$ cat src/rtl/mem_access_ctrl.sv
// mem_access_ctrl
// Multicycle load/store sequencer between the control unit, main memory,
// the MDR and the load-size selector. One access is taken at a time.
// Loads read memory, pulse the MDR load and present the load-size select.
// Sub-word stores read the addressed word, merge the low bits and write it back.
//
// Parameters:
//   MEM_LAT    memory read latency in cycles (1..4)
// Ports:
//   clk        system clock, rising edge
//   reset      asynchronous active-high reset
//   req        start request, sampled only in IDLE
//   op         000 LW, 001 LH, 010 LB, 100 SW, 101 SH, 110 SB (011/111 illegal)
//   addr       access address, latched on acceptance
//   store_data store operand, latched on acceptance
//   mem_addr   registered memory address
//   mem_wr     one-cycle memory write strobe
//   mem_wdata  registered memory write data
//   mem_rdata  memory read data
//   mdr_load   one-cycle MDR load enable
//   ls_sel     load-size select: 00 word, 10 half, 01 byte
//   busy       access in progress (cycle after acceptance through FIN)
//   done       one-cycle completion pulse
//   err        one-cycle illegal-op pulse
module mem_access_ctrl #(
    parameter int MEM_LAT = 1
) (
    input  logic        clk,
    input  logic        reset,
    input  logic        req,
    input  logic [2:0]  op,
    input  logic [31:0] addr,
    input  logic [31:0] store_data,
    output logic [31:0] mem_addr,
    output logic        mem_wr,
    output logic [31:0] mem_wdata,
    input  logic [31:0] mem_rdata,
    output logic        mdr_load,
    output logic [1:0]  ls_sel,
    output logic        busy,
    output logic        done,
    output logic        err
);

    typedef enum logic [2:0] {
        ST_IDLE = 3'd0,
        ST_RD   = 3'd1,
        ST_CAP  = 3'd2,
        ST_WR   = 3'd3,
        ST_FIN  = 3'd4,
        ST_ERR  = 3'd5
    } state_t;

    localparam logic [2:0] OP_LW = 3'b000;
    localparam logic [2:0] OP_LH = 3'b001;
    localparam logic [2:0] OP_LB = 3'b010;
    localparam logic [2:0] OP_SW = 3'b100;
    localparam logic [2:0] OP_SH = 3'b101;
    localparam logic [2:0] OP_SB = 3'b110;

    // Counter value on the final RD cycle.
    localparam logic [1:0] LAT_LAST = 2'(MEM_LAT - 1);

    // Opcode legality check.
    function automatic logic op_legal(input logic [2:0] o);
        logic ok;
        case (o)
            OP_LW, OP_LH, OP_LB, OP_SW, OP_SH, OP_SB: ok = 1'b1;
            default:                                  ok = 1'b0;
        endcase
        return ok;
    endfunction

    // Load-size select code for a load opcode.
    function automatic logic [1:0] ls_code(input logic [2:0] o);
        logic [1:0] c;
        case (o)
            OP_LH:   c = 2'b10;
            OP_LB:   c = 2'b01;
            default: c = 2'b00;
        endcase
        return c;
    endfunction

    // Sub-word store merge: new low bits from the buffer, upper bits from memory.
    function automatic logic [31:0] merge_word(input logic [2:0]  o,
                                               input logic [31:0] rd,
                                               input logic [31:0] b);
        logic [31:0] w;
        case (o)
            OP_SH:   w = {rd[31:16], b[15:0]};
            OP_SB:   w = {rd[31:8],  b[7:0]};
            default: w = b;
        endcase
        return w;
    endfunction

    state_t      state_q, state_d;
    logic [1:0]  cnt_q, cnt_d;
    logic [2:0]  op_q, op_d;
    logic [31:0] buf_q, buf_d;
    logic [31:0] mem_addr_q, mem_addr_d;
    logic [31:0] mem_wdata_q, mem_wdata_d;
    logic [1:0]  ls_sel_q, ls_sel_d;
    logic        mem_wr_q, mem_wr_d;
    logic        mdr_load_q, mdr_load_d;
    logic        busy_q, busy_d;
    logic        done_q, done_d;
    logic        err_q, err_d;

    // Next-state and datapath decode; strobes are derived from the next state
    // so that the registered outputs line up with the state they belong to.
    always_comb begin
        state_d     = state_q;
        cnt_d       = cnt_q;
        op_d        = op_q;
        buf_d       = buf_q;
        mem_addr_d  = mem_addr_q;
        mem_wdata_d = mem_wdata_q;
        ls_sel_d    = ls_sel_q;

        case (state_q)
            ST_IDLE: begin
                if (req) begin
                    if (op_legal(op)) begin
                        op_d       = op;
                        mem_addr_d = addr;
                        buf_d      = store_data;
                        cnt_d      = 2'd0;
                        if (op == OP_SW) begin
                            // Full-word store needs no read; data goes out directly.
                            mem_wdata_d = store_data;
                            state_d     = ST_WR;
                        end else begin
                            state_d = ST_RD;
                        end
                    end else begin
                        state_d = ST_ERR;
                    end
                end else begin
                    state_d = ST_IDLE;
                end
            end
            ST_RD: begin
                if (cnt_q == LAT_LAST) begin
                    if (op_q[2]) begin
                        mem_wdata_d = merge_word(op_q, mem_rdata, buf_q);
                        state_d     = ST_WR;
                    end else begin
                        ls_sel_d = ls_code(op_q);
                        state_d  = ST_CAP;
                    end
                end else begin
                    cnt_d = cnt_q + 2'd1;
                end
            end
            ST_CAP:  state_d = ST_FIN;
            ST_WR:   state_d = ST_FIN;
            ST_FIN:  state_d = ST_IDLE;
            ST_ERR:  state_d = ST_IDLE;
            default: state_d = ST_IDLE;
        endcase

        mem_wr_d   = (state_d == ST_WR);
        mdr_load_d = (state_d == ST_CAP);
        done_d     = (state_d == ST_FIN);
        err_d      = (state_d == ST_ERR);
        busy_d     = (state_d == ST_RD) || (state_d == ST_CAP) ||
                     (state_d == ST_WR) || (state_d == ST_FIN);
    end

    // State, datapath and output registers with asynchronous reset.
    always_ff @(posedge clk or posedge reset) begin
        if (reset) begin
            state_q     <= ST_IDLE;
            cnt_q       <= 2'd0;
            op_q        <= 3'd0;
            buf_q       <= 32'd0;
            mem_addr_q  <= 32'd0;
            mem_wdata_q <= 32'd0;
            ls_sel_q    <= 2'b00;
            mem_wr_q    <= 1'b0;
            mdr_load_q  <= 1'b0;
            busy_q      <= 1'b0;
            done_q      <= 1'b0;
            err_q       <= 1'b0;
        end else begin
            state_q     <= state_d;
            cnt_q       <= cnt_d;
            op_q        <= op_d;
            buf_q       <= buf_d;
            mem_addr_q  <= mem_addr_d;
            mem_wdata_q <= mem_wdata_d;
            ls_sel_q    <= ls_sel_d;
            mem_wr_q    <= mem_wr_d;
            mdr_load_q  <= mdr_load_d;
            busy_q      <= busy_d;
            done_q      <= done_d;
            err_q       <= err_d;
        end
    end

    assign mem_addr  = mem_addr_q;
    assign mem_wr    = mem_wr_q;
    assign mem_wdata = mem_wdata_q;
    assign mdr_load  = mdr_load_q;
    assign ls_sel    = ls_sel_q;
    assign busy      = busy_q;
    assign done      = done_q;
    assign err       = err_q;

endmodule

$ cat config.mk
export PLATFORM = ihp-sg13g2
export DESIGN_NAME = mem_access_ctrl
export DESIGN_NICKNAME = d
export VERILOG_FILES = /design/src/rtl/mem_access_ctrl.sv
export SDC_FILE = /design/constraint.sdc
export NUM_CORES = 1
export LEC_CHECK = 0
export BUFFER_PORTS_ARGS = -buffer_cell sg13g2_buf_2
export CORE_MARGIN = 20
export CORE_UTILIZATION = 40
export CTS_CLUSTER_SIZE = 7
export DETAILED_ROUTE_END_ITERATION = 10
export PLACE_DENSITY = 0.71
export SLEW_MARGIN = 15
export SYNTH_ARGS = -nofsm -noshare
export SYNTH_HDL_FRONTEND = slang
export SYNTH_SLANG_ARGS = --single-unit
$ cat constraint.sdc
create_clock -name clk -period 2.6 [get_ports clk]
set_input_delay 0.26 -clock clk [delete_from_list [all_inputs] [get_ports clk]]
set_output_delay 0.26 -clock clk [all_outputs]
set_load 0.1 [all_outputs]
## After elaboration in Yosys (flattened, before gate mapping)

Cells that the tools add are included.
W data, S select, Z words.

- Bits in registers: 111
- Logic and storage cells: 71

- Add/sub/neg operators: 1
- Equality and inequality tests: 23
- Mux-type cells: 21
- Bitwise gates (word level): 1
- Reduce and logical (&&, ||, !) cells: 13

Operators with widths:

| cell | number |
|---|---|
| $mux W32 | 5 |
| $pmux W32 S2 | 2 |
| $eq A3 B3 Y1 const B | 7 |
| $eq A3 B2 Y1 const B | 6 |
| $eq A3 B1 Y1 const B | 4 |
| $ne A2 B2 Y1 const B | 6 |
| $mux W3 | 3 |
| $pmux W3 S3 | 1 |
| $mux W2 | 4 |
| $pmux W2 S2 | 2 |
| $logic_not A3 Y1 | 2 |
| $reduce_and A3 Y1 | 2 |
| $reduce_and A6 Y1 | 1 |
| $reduce_or A6 Y1 | 1 |
| $mux W1 | 4 |
| $reduce_and A4 Y1 | 1 |
| $logic_or A1 B1 Y1 | 3 |
| $add A2 B1 Y2 const B | 1 |
| $logic_not A2 Y1 | 1 |
| $reduce_bool A2 Y1 | 1 |
| $reduce_or A2 Y1 | 1 |
| $not A1 Y1 | 1 |

## Depth between registers and ports, before layout

Gate-level depths: netlist of the first run.

- Depth after elaboration: 12
- Gate-level depth with buffers: 7

## Least setup slack after synthesis of the first run

OpenSTA, ideal clock, no wires.

- Path kind: reg-to-reg
- Start: register op_q[1]
- End: register mem_wdata_q[16], in the netlist mem_wdata[16]
- Library setup time: 126 ps
- Arrival time: 942 ps
- Required time: 2474 ps
- Path slack: 1532 ps
- Cell stages (with the launch flop): 8
- Period minus slack after synthesis: 1068 ps
- Cells stage by stage: dfrbpq_1 -> nor2b_2 -> o21ai_1 -> buf_4 -> buf_16 -> mux2_1 -> mux2_1 -> mux2_1

- Word-level cells in the longest chain between the ends: 5
- Elaborated cells between the ends (all ways): 6
- Classes of those cells: eq/ne: 2; mux: 4

Ends and longest elaborated chain:

| item | RTL line | text |
|---|---|---|
| start, declared | 100 | `logic [2:0] op_q, op_d;` |
| start signal, assigned | 190 | `op_q <= op_d;` |
| $eq A3 B3 Y1 | 90 | `case (o)` |
| $pmux W32 S2 (*) | 90 |  |
| $mux W32 (*) | 146 | `if (op_q[2]) begin` |
| $mux W32 (*) | 145 | `if (cnt_q == LAT_LAST) begin` |
| $pmux W32 S2 (*) | 122 | `case (state_q)` |
| end signal, assigned | 193 | `mem_wdata_q <= mem_wdata_d;` |
| end, declared | 103 | `logic [31:0] mem_wdata_q, mem_wdata_d;` |

Every way passes the cells marked *; elsewhere a longest branch is shown, timed or not. The select of a mux whose other input is x is not followed.
A chain may end at the register's enable or synchronous reset.

## Worst setup path after layout of the first run

- Start: register state_q[0]
- End: register mem_wdata_q[25], in the netlist mem_wdata[25]

- Word-level cells in the longest chain between the ends: 3
- Elaborated cells between the ends (all ways): 10
- Classes of those cells: eq/ne: 6; mux: 1; reduce/logical: 3

Ends and longest elaborated chain:

| item | RTL line | text |
|---|---|---|
| start, declared | 98 | `state_t state_q, state_d;` |
| start signal, assigned | 188 | `state_q <= state_d;` |
| $eq A3 B1 Y1 / $logic_not A3 Y1 (equally long branches) | 122 |  |
| $ne A2 B2 Y1 (no source line) / $reduce_bool A2 Y1 (equally long branches) | - |  |
| $reduce_and A6 Y1 (no source line) | - |  |

Several ways; a longest one is shown, not always the timed one.

==> reports/qor.yml, run 1 <==
status: "complete, but fails checks"
violations: "max-fanout violations"
critical_path.most_common_cell: "sg13g2_buf_1"
timing.final.max_slew_violations: 0
antenna_cells: 0
die-height_um: 189.5
setup_viol_count_final: 0
grt_pass1_wl_mm: 26.14
first_global_vias: 3657
timing.hold.ws_ns: 0.1506
route.metal4.wl_um: 31
period_share_pct: 58.94
synth-seq-area-share_pct: 60.79
synth_cell_type_count: 24
die_w_um: 189.5
flow.area_growth_from_synthesis_pct: 25.29
critical-path-max-stage-delay_ns: 0.25
length_in_cells_of_the_worst_reg_to_reg_path: 6
via_count: 3228
final.setup_skew_ns: 0.01061
crit_path_max_fanout: 8
cellPowerDensity_nw_per_um2: 773.3
htree_levels: 4
detailedPlacementHpwl_mm: 14.09
worst-endpoint-arrival_ns: 1.71
drt_pre_antenna_iters: 4
drv_fanout: 1
final_core_util_pct: 52.27
tritoncts.num_buffers: 17
route.detailed.vias_per_inst: 5.723
dr_wl_metal3_mm: 8.290
design.final.nets: 667
hold_buffers: 0
num_rows: 38
cts_max_path_bufs: 2
power.static_leakage_uw: 0.7312
final-hold-violation-count: 0
final_common_cell: "sg13g2_buf_2"
hp-class: "primary input to flip-flop"
io_pins: 173
synth_area_sq_um: 8945
setup_tns_ns: 0
postSynthCellCount: 356
crit_path_top_delay_cell: "sg13g2_buf_1"
number_of_buffers_and_inverters_on_the_critical_path: 2
syn-mean-instance-area_sq_um: 25.13
ordered_list_of_cells_on_the_worst_path: "nand3b_1 -> nand3_1 -> a21oi_2 -> buf_1 -> buf_1 -> mux2_1"
drcViolationCount: 0
layout_common_cells: "164 x sg13g2_buf_2, 124 x sg13g2_mux2_1, 111 x sg13g2_dfrbpq_1"
startpoint_type: "flip-flop"
num_tap_cells: 0
worst_hold_path.endpoint: "mem_addr[28]"
postSynthNetCount: 458
start_util_pct: 41.72
route.layer.metal2.wl_mm: 9.156
post-route-min-period_ns: 1.533
wire_per_inst_um: 30.99
global_route.overflow_total: 0
port_buffers: 164
cts-root-buf: "sg13g2_buf_8"
setup.worst_path.end_class: "flip-flop"
vdd_ir_drop_max_uv: 9369
critPathTopFamily: "buffers and inverters"
dieArea_sq_um: 35930
globalRouteTotalUtil_pct: 6.509
worstMarginPinSlew_ns: 0.3488
post_cts_resized: 0
slew_headroom_pct: 86.09
ys.warnings.count: 1
final_antenna_violating_net_count: 0
worstHoldStart: "addr[28]"
core_region_area_sq_um: 21440
cts.clk_slew.worst_paths_ns: 0.03
synthesis_stage_register_bit_count: 111
clk-insertion-delay-late_ns: 0.30
detailed_place.area_sq_um: 10450
stdcell_area_sq_um: 11210
origin_of_the_critical_flop_to_flop_path: "state_q[0]"
maxCapViolCount: 0
cp.required_ns: 2.78
clock.fmax_mhz: 652.5
path_class: "flip-flop to flip-flop"
rr_endpoint: "mem_wdata[25]"
grt_max_degree: 17
finalWeightedCongestion: 0.5681
share_of_final_layout_standard_cells_stronger_than_drive_strength_1_pct: 34.04
post-cts-setup-buffer-count: 0
clock_sink_count: 111
reg2reg_slack_ns: 1.07
grt_antenna_before_repair: 0
drt_first_iter_violations: 123
cts_tree: "done"
grt_setup_unrepaired: "no"
min_delay_path_depth: 2
finalWirelength_mm: 17.48
==> cells in the mapped netlist, drive strengths merged <==
cell type | number | area share [%]
nor3 | 2 | 0.20
dfrbpq | 111 | 61
buf | 19 | 3.4
nand3 | 4 | 0.41
nand2b | 8 | 0.81
nor2b | 3 | 0.34
a21oi | 10 | 1.1
and2 | 2 | 0.20
nand3b | 2 | 0.28
o21ai | 32 | 3.2
inv | 10 | 0.61
nand2 | 9 | 0.77
nor2 | 12 | 1.0
mux2 | 131 | 27
or2 | 1 | 0.10
==> worst reg2reg max path, delay by kind of cell (launching register included) <==
kind            cells  stage delay, ns
buf+inv             2            0.47
simple gates        2            0.29
flops               1            0.24
compound gates      1            0.21
mux                 1            0.20
==> worst max path at each step <==
stage	startpoint	to	slack [ns]	depth (start not counted)
2_1_floorplan	reset	buf_q[0]	0.23	1
3_3_place_gp	op[1]	mem_addr[27]	1.02	7
3_5_place_dp	op[1]	buf_q[6]	0.99	7
4_1_cts	state_q[0]	mem_wdata[25]	1.04	6
5_1_grt	state_q[0]	mem_wdata[14]	0.91	7
6_report	state_q[0]	mem_wdata[25]	1.07	6
==> stage by stage <==
| stage | cells | total power [uW] | setup slack, ns |
|---|---|---|---|
| floorplan | 356 | 6697 | 0.2269 |
| global route | 564 | 9006 | 0.9088 |
| CTS | 564 | 8757 | 1.037 |
| detailed placement | 546 | 7347 | 0.9908 |
| global placement | 546 | 7288 | 1.022 |
| finish | 564 | 8667 | 1.068 |
==> power breakdown <==
group | internal [uW] | switching, uW | total (uW)
combinational | 1140 | 2440 | 3580
clock | 922 | 466 | 1390
sequential | 3440 | 263 | 3700
total | 5500 | 3170 | 8670
==> cell type report <==
cell class	count	area, sq um
clock buffers	17	749.3
fillers	1132	10240
clock inverters	1	5.443
flip-flops and latches	111	5438
repair buffers	209	1814
multi-input cells	216	3146
inverters	10	54.43
==> sequential cells by signal (all words and copies together) (netlist names) <==
register	flops
buf_q	32
mem_addr	32
mem_wdata	32
op_q	3
state_q	3
cnt_q	2
ls_sel	2
busy	1
done	1
err	1
mdr_load	1
mem_wr	1
==> routing by layer <==
metal	up-vias	GRT usage, %	share of wire, %
Metal5	-	0	0
Metal2	1457	15.55	52
Metal3	16	10.98	47
Metal4	0	0	0.18
Metal1	1755	-	-
==> cells by family (layout without fill, tap and decap cells) <==
group / Yosys count / in the layout / synth area share [%]
multiplexers: 131 / 131 / 26.71
flip-flops: 111 / 111 / 60.79
AND/OR/NAND/NOR: 43 / 43 / 4.138
AO/OA/AOI/OAI: 42 / 42 / 4.320
buffers and inverters: 29 / 237 / 4.037
(Power assumes the default switching activity.)
==> run 2, diff against run 1 <==
--- a/config.mk
+++ b/config.mk
@@ -10,7 +10,7 @@
 export CORE_UTILIZATION = 40
 export CTS_CLUSTER_SIZE = 7
 export DETAILED_ROUTE_END_ITERATION = 10
-export PLACE_DENSITY = 0.71
+export PLACE_DENSITY = 0.73
 export SLEW_MARGIN = 15
 export SYNTH_ARGS = -nofsm -noshare
 export SYNTH_HDL_FRONTEND = slang
==> constraint.sdc (replaced) <==
create_clock -name clk -period 1.3 [get_ports clk]
set_input_delay 0.13 -clock clk [delete_from_list [all_inputs] [get_ports clk]]
set_output_delay 0.13 -clock clk [all_outputs]
set_load 0.1 [all_outputs]
==> run 2 against run 1 <==
Global-route usage rose by 0.068 points. Sequential power rose by 100%. The flow still finishes with violations (max-fanout violations). Cell count rose by 1.6%. Largest cell class unchanged. Combinational power rose by 110%. Clock power rose by 99%. Highest routed layer unchanged. Non-clock buffer count rose by 9. Power rose by 100%.
==> reports/qor.yml, run 2 (synthesis results as in run 1) <==
final_common_cell: "sg13g2_buf_2"
finalWirelength_mm: 17.76  # +1.6%
final.setup_skew_ns: 0.002271  # -0.008343 ns
period_share_pct: 92.50  # +34 points
first_global_vias: 3715  # +1.6%
min_delay_path_depth: 2  # unchanged
crit_path_max_fanout: 8  # unchanged
switching_pwr_uw: 6392  # +100%
hold_buffers: 0  # unchanged
die_w_um: 189.5  # unchanged
setup_viol_count_final: 0  # unchanged
post_cts_resized: 0  # unchanged
grt_setup_unrepaired: "no"
port_buffers: 164  # unchanged
cp.required_ns: 1.47  # -1.31 ns
drt_first_iter_violations: 161  # +31%
flow.area_growth_from_synthesis_pct: 27.52
htree_levels: 4  # unchanged
die-height_um: 189.5  # unchanged
worstMarginPinSlew_ns: 0.2341  # -0.1147 ns
layout_common_cells: "170 x sg13g2_buf_2, 124 x sg13g2_mux2_1, 111 x sg13g2_dfrbpq_1"
clock.fmax_mhz: 831.6  # +27%
power.switching_fraction_pct: 36.46  # -0.096 points
dieArea_sq_um: 35930  # unchanged
cts_tree: "done"
status: "complete, but fails checks"
slew_headroom_pct: 90.66  # +4.6 points
path_class: "flip-flop to flip-flop"
global_route.overflow_total: 0  # unchanged
internal_power_uw: 11140  # +100%
maxCapViolCount: 0  # unchanged
core_region_area_sq_um: 21440  # unchanged
io_pins: 173  # unchanged
globalRouteTotalUtil_pct: 6.576  # +0.068 points
post-cts-setup-buffer-count: 0  # unchanged
seqPwrFrac_pct: 42.3  # -0.4 points
share_clk_of_total_power_pct: 15.8  # -0.2 points
timing.final.max_slew_violations: 0  # unchanged
wire_per_inst_um: 31.00  # about the same
setup.worst_path.end_class: "flip-flop"
share_comb_of_total_power_pct: 41.9  # +0.6 points
tritoncts.num_buffers: 17  # unchanged
post-route-min-period_ns: 1.203  # -0.3300 ns
grt_pass1_wl_mm: 26.51  # +1.4%
violations: "max-fanout violations"
detailedPlacementHpwl_mm: 14.48  # +2.8%
via_count: 3242  # +0.43%
finalWeightedCongestion: 0.5760  # +1.4%
startpoint_type: "flip-flop"
drt_pre_antenna_iters: 4  # unchanged
start_util_pct: 41.72  # unchanged
design.final.nets: 676  # +1.3%
power.static_leakage_uw: 0.7209  # -1.4%
final_antenna_violating_net_count: 0  # unchanged
clk-insertion-delay-late_ns: 0.29  # about the same
report.power.total_uw: 17530  # +100%
share_of_final_layout_standard_cells_stronger_than_drive_strength_1_pct: 36.47  # +2.4 points
route.detailed.vias_per_inst: 5.658  # -1.1%
hp-class: "primary input to flip-flop"
num_tap_cells: 0  # unchanged
cts.clk_slew.worst_paths_ns: 0.03  # about the same
cts-root-buf: "sg13g2_buf_8"
grt_antenna_before_repair: 0  # unchanged
worst-endpoint-arrival_ns: 1.38  # -0.33 ns
cts_max_path_bufs: 2  # unchanged
num_rows: 38  # unchanged
vdd_ir_drop_max_uv: 15630  # +67%
grt_max_degree: 17  # unchanged
drv_fanout: 1  # unchanged
final-hold-violation-count: 0  # unchanged
drcViolationCount: 0  # unchanged
length_in_cells_of_the_worst_reg_to_reg_path: 6  # unchanged
setup_tns_ns: 0  # unchanged
antenna_cells: 0  # unchanged
clock_sink_count: 111  # unchanged
cellPowerDensity_nw_per_um2: 1537  # +99%
run 2: cell types whose count changed in the layout (fill, tap and decap cells not counted):
cell and change:
sg13g2_inv_1 -1, sg13g2_buf_4 +5, sg13g2_buf_1 -7, sg13g2_inv_4 +1, sg13g2_buf_2 +6, sg13g2_buf_8 +5
run 2: metrics by stage:
step / instances / hold slack (ns) / area, sq um / util [%] / setup WS (ns)
detailed placement: 555 / 0.2646 / 10650 / 49.68 / 0.09569
global route: 573 / 0.0006763 / 11410 / 53.20 / 0.009681
global placement: 555 / 0.2614 / 10650 / 49.68 / 0.1154
floorplan: 356 / 0.2386 / 8950 / - / 0.2324
finish: 573 / 0.02994 / 11410 / 53.20 / 0.09747
CTS: 573 / 0.008674 / 11410 / 53.20 / 0.09454
run 2: area by class of cell:
type / instances / area (sq um)
clock inverters: 1 / 5.443
inverters: 10 / 59.88
fillers: 1146 / 10040
flip-flops and latches: 111 / 5438
repair buffers: 218 / 2009
clock buffers: 17 / 749.3
multi-input cells: 216 / 3146
run 2: worst max-delay path, stage by stage, from the launching register on:
cell             delay [ns]
sg13g2_dfrbpq_1        0.24
sg13g2_or2_1           0.11
sg13g2_nand3_1         0.15
sg13g2_a21oi_2         0.13
sg13g2_buf_8           0.12
sg13g2_buf_2           0.15
sg13g2_mux2_1          0.19
run 2: metal layers:
| layer | share of wire [%] | up-vias | global-route usage, % | wire length [um] |
|---|---|---|---|---|
| Metal1 | - | 1777 | - | - |
| Metal2 | 52 | 1435 | 15.59 | 9209 |
| Metal3 | 47 | 30 | 11.19 | 8347 |
| Metal4 | 1.2 | 0 | 0 | 208 |
| Metal5 | 0 | - | 0 | 0 |
run 2: worst paths after layout:
check / to / slack (ns) / start
min in group asynchronous: mem_addr[14] / 0.08 / reset
worst max-delay path: mem_wdata[6] / 0.1 / state_q[0]
worst max register to register: mem_wdata[6] / 0.1 / state_q[0]
worst min-delay path: mem_addr[8] / 0.03 / addr[8]
max in group asynchronous: mem_wdata[19] / 0.81 / reset
worst min register to register: state_q[2] / 0.27 / state_q[2]
run 2: power groups by stage:
stage | registers (uW) | clock network [uW] | logic, uW
4_1_cts | 7440 | 2830 | 7440
6_report | 7410 | 2770 | 7350
3_3_place_gp | 7420 | 0 | 7330
5_1_grt | 7550 | 2930 | 7700
3_5_place_dp | 7460 | 0 | 7440
2_1_floorplan | 10900 | 0 | 2490
==> run 3, diff against run 2 <==
--- a/config.mk
+++ b/config.mk
@@ -10,7 +10,7 @@
 export CORE_UTILIZATION = 40
 export CTS_CLUSTER_SIZE = 7
 export DETAILED_ROUTE_END_ITERATION = 10
-export PLACE_DENSITY = 0.73
+export PLACE_DENSITY = 0.71
 export SLEW_MARGIN = 15
 export SYNTH_ARGS = -nofsm -noshare
 export SYNTH_HDL_FRONTEND = slang
==> constraint.sdc (replaced) <==
create_clock -name clk -period 1.4 [get_ports clk]
set_input_delay 0.14 -clock clk [delete_from_list [all_inputs] [get_ports clk]]
set_output_delay 0.14 -clock clk [all_outputs]
set_load 0.1 [all_outputs]
==> run 3 against run 2 <==
The run still ends with max-fanout violations unresolved. Power down 7.5%. Via count fell by 0.83%. Clock-buffer cell count stayed put. Critical path depth increased by 1. First-iteration DRC count fell by 14%. Setup slack better by 0.049 ns. Flip-flop and latch count unchanged. Critical path type unchanged. Largest power group unchanged.
==> reports/qor.yml, run 3 (synthesis results as in run 1) <==
status: "complete, but fails checks"
violations: "max-fanout violations"
drv_fanout: 1  # unchanged
crit_path_max_fanout: 7  # -1
num_tap_cells: 0  # unchanged
period_share_pct: 89.51  # -3.0 points
start_util_pct: 41.72  # unchanged
grtUsagemetal2_pct: 15.70  # +0.11 points
route.layer.metal2.wl_mm: 9.404  # +2.1%
hold_buffers: 0  # unchanged
setup_viol_count_final: 0  # unchanged
worst-endpoint-arrival_ns: 1.40  # +0.02 ns
tritoncts.num_buffers: 17  # unchanged
post-route-min-period_ns: 1.253  # +0.05068 ns
setup.worst_path.end_class: "flip-flop"
dr_wl_metal3_mm: 8.323  # -0.29%
drcViolationCount: 0  # unchanged
groute.layer.metal3.usage_pct: 11.36  # +0.17 points
power.static_leakage_uw: 0.7235  # +0.37%
clk-insertion-delay-late_ns: 0.29  # about the same
globalRouteTotalUtil_pct: 6.650  # +0.073 points
timing.hold.ws_ns: 0.03728  # +0.007343 ns
num_rows: 38  # unchanged
flow.area_growth_from_synthesis_pct: 26.79
layout_common_cells: "175 x sg13g2_buf_2, 124 x sg13g2_mux2_1, 111 x sg13g2_dfrbpq_1"
hp-class: "primary input to flip-flop"
via_count: 3215  # -0.83%
final_antenna_violating_net_count: 0  # unchanged
drt_first_iter_violations: 139  # -14%
use_metal4_pct: 0  # unchanged
route.detailed.vias_per_inst: 5.601  # -1.0%
final.setup_skew_ns: 0.006945  # +0.004674 ns
grt_antenna_before_repair: 0  # unchanged
dieArea_sq_um: 35930  # unchanged
grt_setup_unrepaired: "no"
htree_levels: 4  # unchanged
first_global_vias: 3815  # +2.7%
grt_busiest_layer: "Metal2"
detailedPlacementHpwl_mm: 14.39  # -0.65%
clock_sink_count: 111  # unchanged
cts.clk_slew.worst_paths_ns: 0.03  # about the same
slew_headroom_pct: 90.39  # -0.28 points
final_common_cell: "sg13g2_buf_2"
finalWirelength_mm: 17.78  # about the same
maxCapViolCount: 0  # unchanged
share_of_final_layout_standard_cells_stronger_than_drive_strength_1_pct: 36.06  # -0.41 points
antenna_cells: 0  # unchanged
io_pins: 173  # unchanged
cts_max_path_bufs: 2  # unchanged
grt_pass1_wl_mm: 26.83  # +1.2%
cp.required_ns: 1.55  # +0.08 ns
setup_tns_ns: 0  # unchanged
core_region_area_sq_um: 21440  # unchanged
vdd_ir_drop_max_uv: 12180  # -22%
global_route.overflow_total: 0  # unchanged
die-height_um: 189.5  # unchanged
route.metal4.wl_um: 46  # -78%
timing.final.max_slew_violations: 0  # unchanged
wire_per_inst_um: 30.97  # -0.11%
path_class: "flip-flop to flip-flop"
worstMarginPinSlew_ns: 0.2410  # +0.006906 ns
cts-root-buf: "sg13g2_buf_8"
die_w_um: 189.5  # unchanged
cts_tree: "done"
drt_pre_antenna_iters: 4  # unchanged
cellPowerDensity_nw_per_um2: 1430  # -6.9%
design.final.nets: 677  # +0.15%
startpoint_type: "flip-flop"
port_buffers: 164  # unchanged
finalWeightedCongestion: 0.5780  # +0.35%
clock.fmax_mhz: 798.0  # -4.0%
final-hold-violation-count: 0  # unchanged
grt_max_degree: 17  # unchanged
==> run 3: changes by cell type in the layout (fill, tap and decap cells not counted), sizes merged <==
cell and change:
buf +1
==> run 3: critical path: stages (launching register included) <==
cell and delay, ns:
sg13g2_dfrbpq_1 0.24, sg13g2_nand3b_1 0.11, sg13g2_nand3_1 0.16, sg13g2_a21oi_2 0.13
sg13g2_buf_2 0.14, sg13g2_buf_1 0.15, sg13g2_o21ai_1 0.07, sg13g2_o21ai_1 0.11
==> run 3: worst paths after layout <==
kind,start,end,slack (ns),cells after the start
min reg2reg,state_q[2],state_q[2],0.27,1
max reg2reg,state_q[0],mem_wdata[13],0.15,7
max,state_q[0],mem_wdata[13],0.15,7
min in group asynchronous,reset,ls_sel[0],0.13,2
max in group asynchronous,reset,buf_q[30],0.72,4
min,addr[22],mem_addr[22],0.04,2
==> run 3: layer usage <==
| layer | vias to the layer above | part of all wire [%] |
|---|---|---|
| Metal4 | 0 | 0.26 |
| Metal2 | 1414 | 53 |
| Metal3 | 15 | 47 |
| Metal5 | - | 0 |
| Metal1 | 1786 | - |
==> run 3: final cells by class <==
| class | count | area (sq um) |
|---|---|---|
| Sequential cell | 111 | 5438 |
| Clock buffer | 17 | 749.3 |
| Inverter | 10 | 56.25 |
| Clock inverter | 1 | 5.443 |
| Multi-Input combinational cell | 216 | 3146 |
| Fill cell | 1134 | 10100 |
| Timing Repair Buffer | 219 | 1947 |
==> run 3: report_power, final <==
part           total (uW)  switching [uW]  internal (uW)
registers            6880             500           6380
logic                6760            4570           2190
clock network        2580             868           1710
total               16200            5940          10300
==> run 3: what timing repair did <==
item	CTS	global route
gates resized for setup	0	0
setup buffers	0	2
endpoints found under the setup margin	0	13
==> run 3: through the flow <==
stage / setup slack (ns) / power [uW] / std cells / instance area (sq um) / utilization (%)
after floorplan: 0.07984 / 12420 / 356 / 8947 / -
after global placement: 0.1071 / 13640 / 553 / 10570 / 49.27
after detailed placement: 0.09376 / 13750 / 554 / 10570 / 49.31
after CTS: 0.07848 / 16380 / 572 / 11330 / 52.83
after global routing: 0.05536 / 16840 / 574 / 11340 / 52.89
final: 0.1468 / 16220 / 574 / 11340 / 52.89
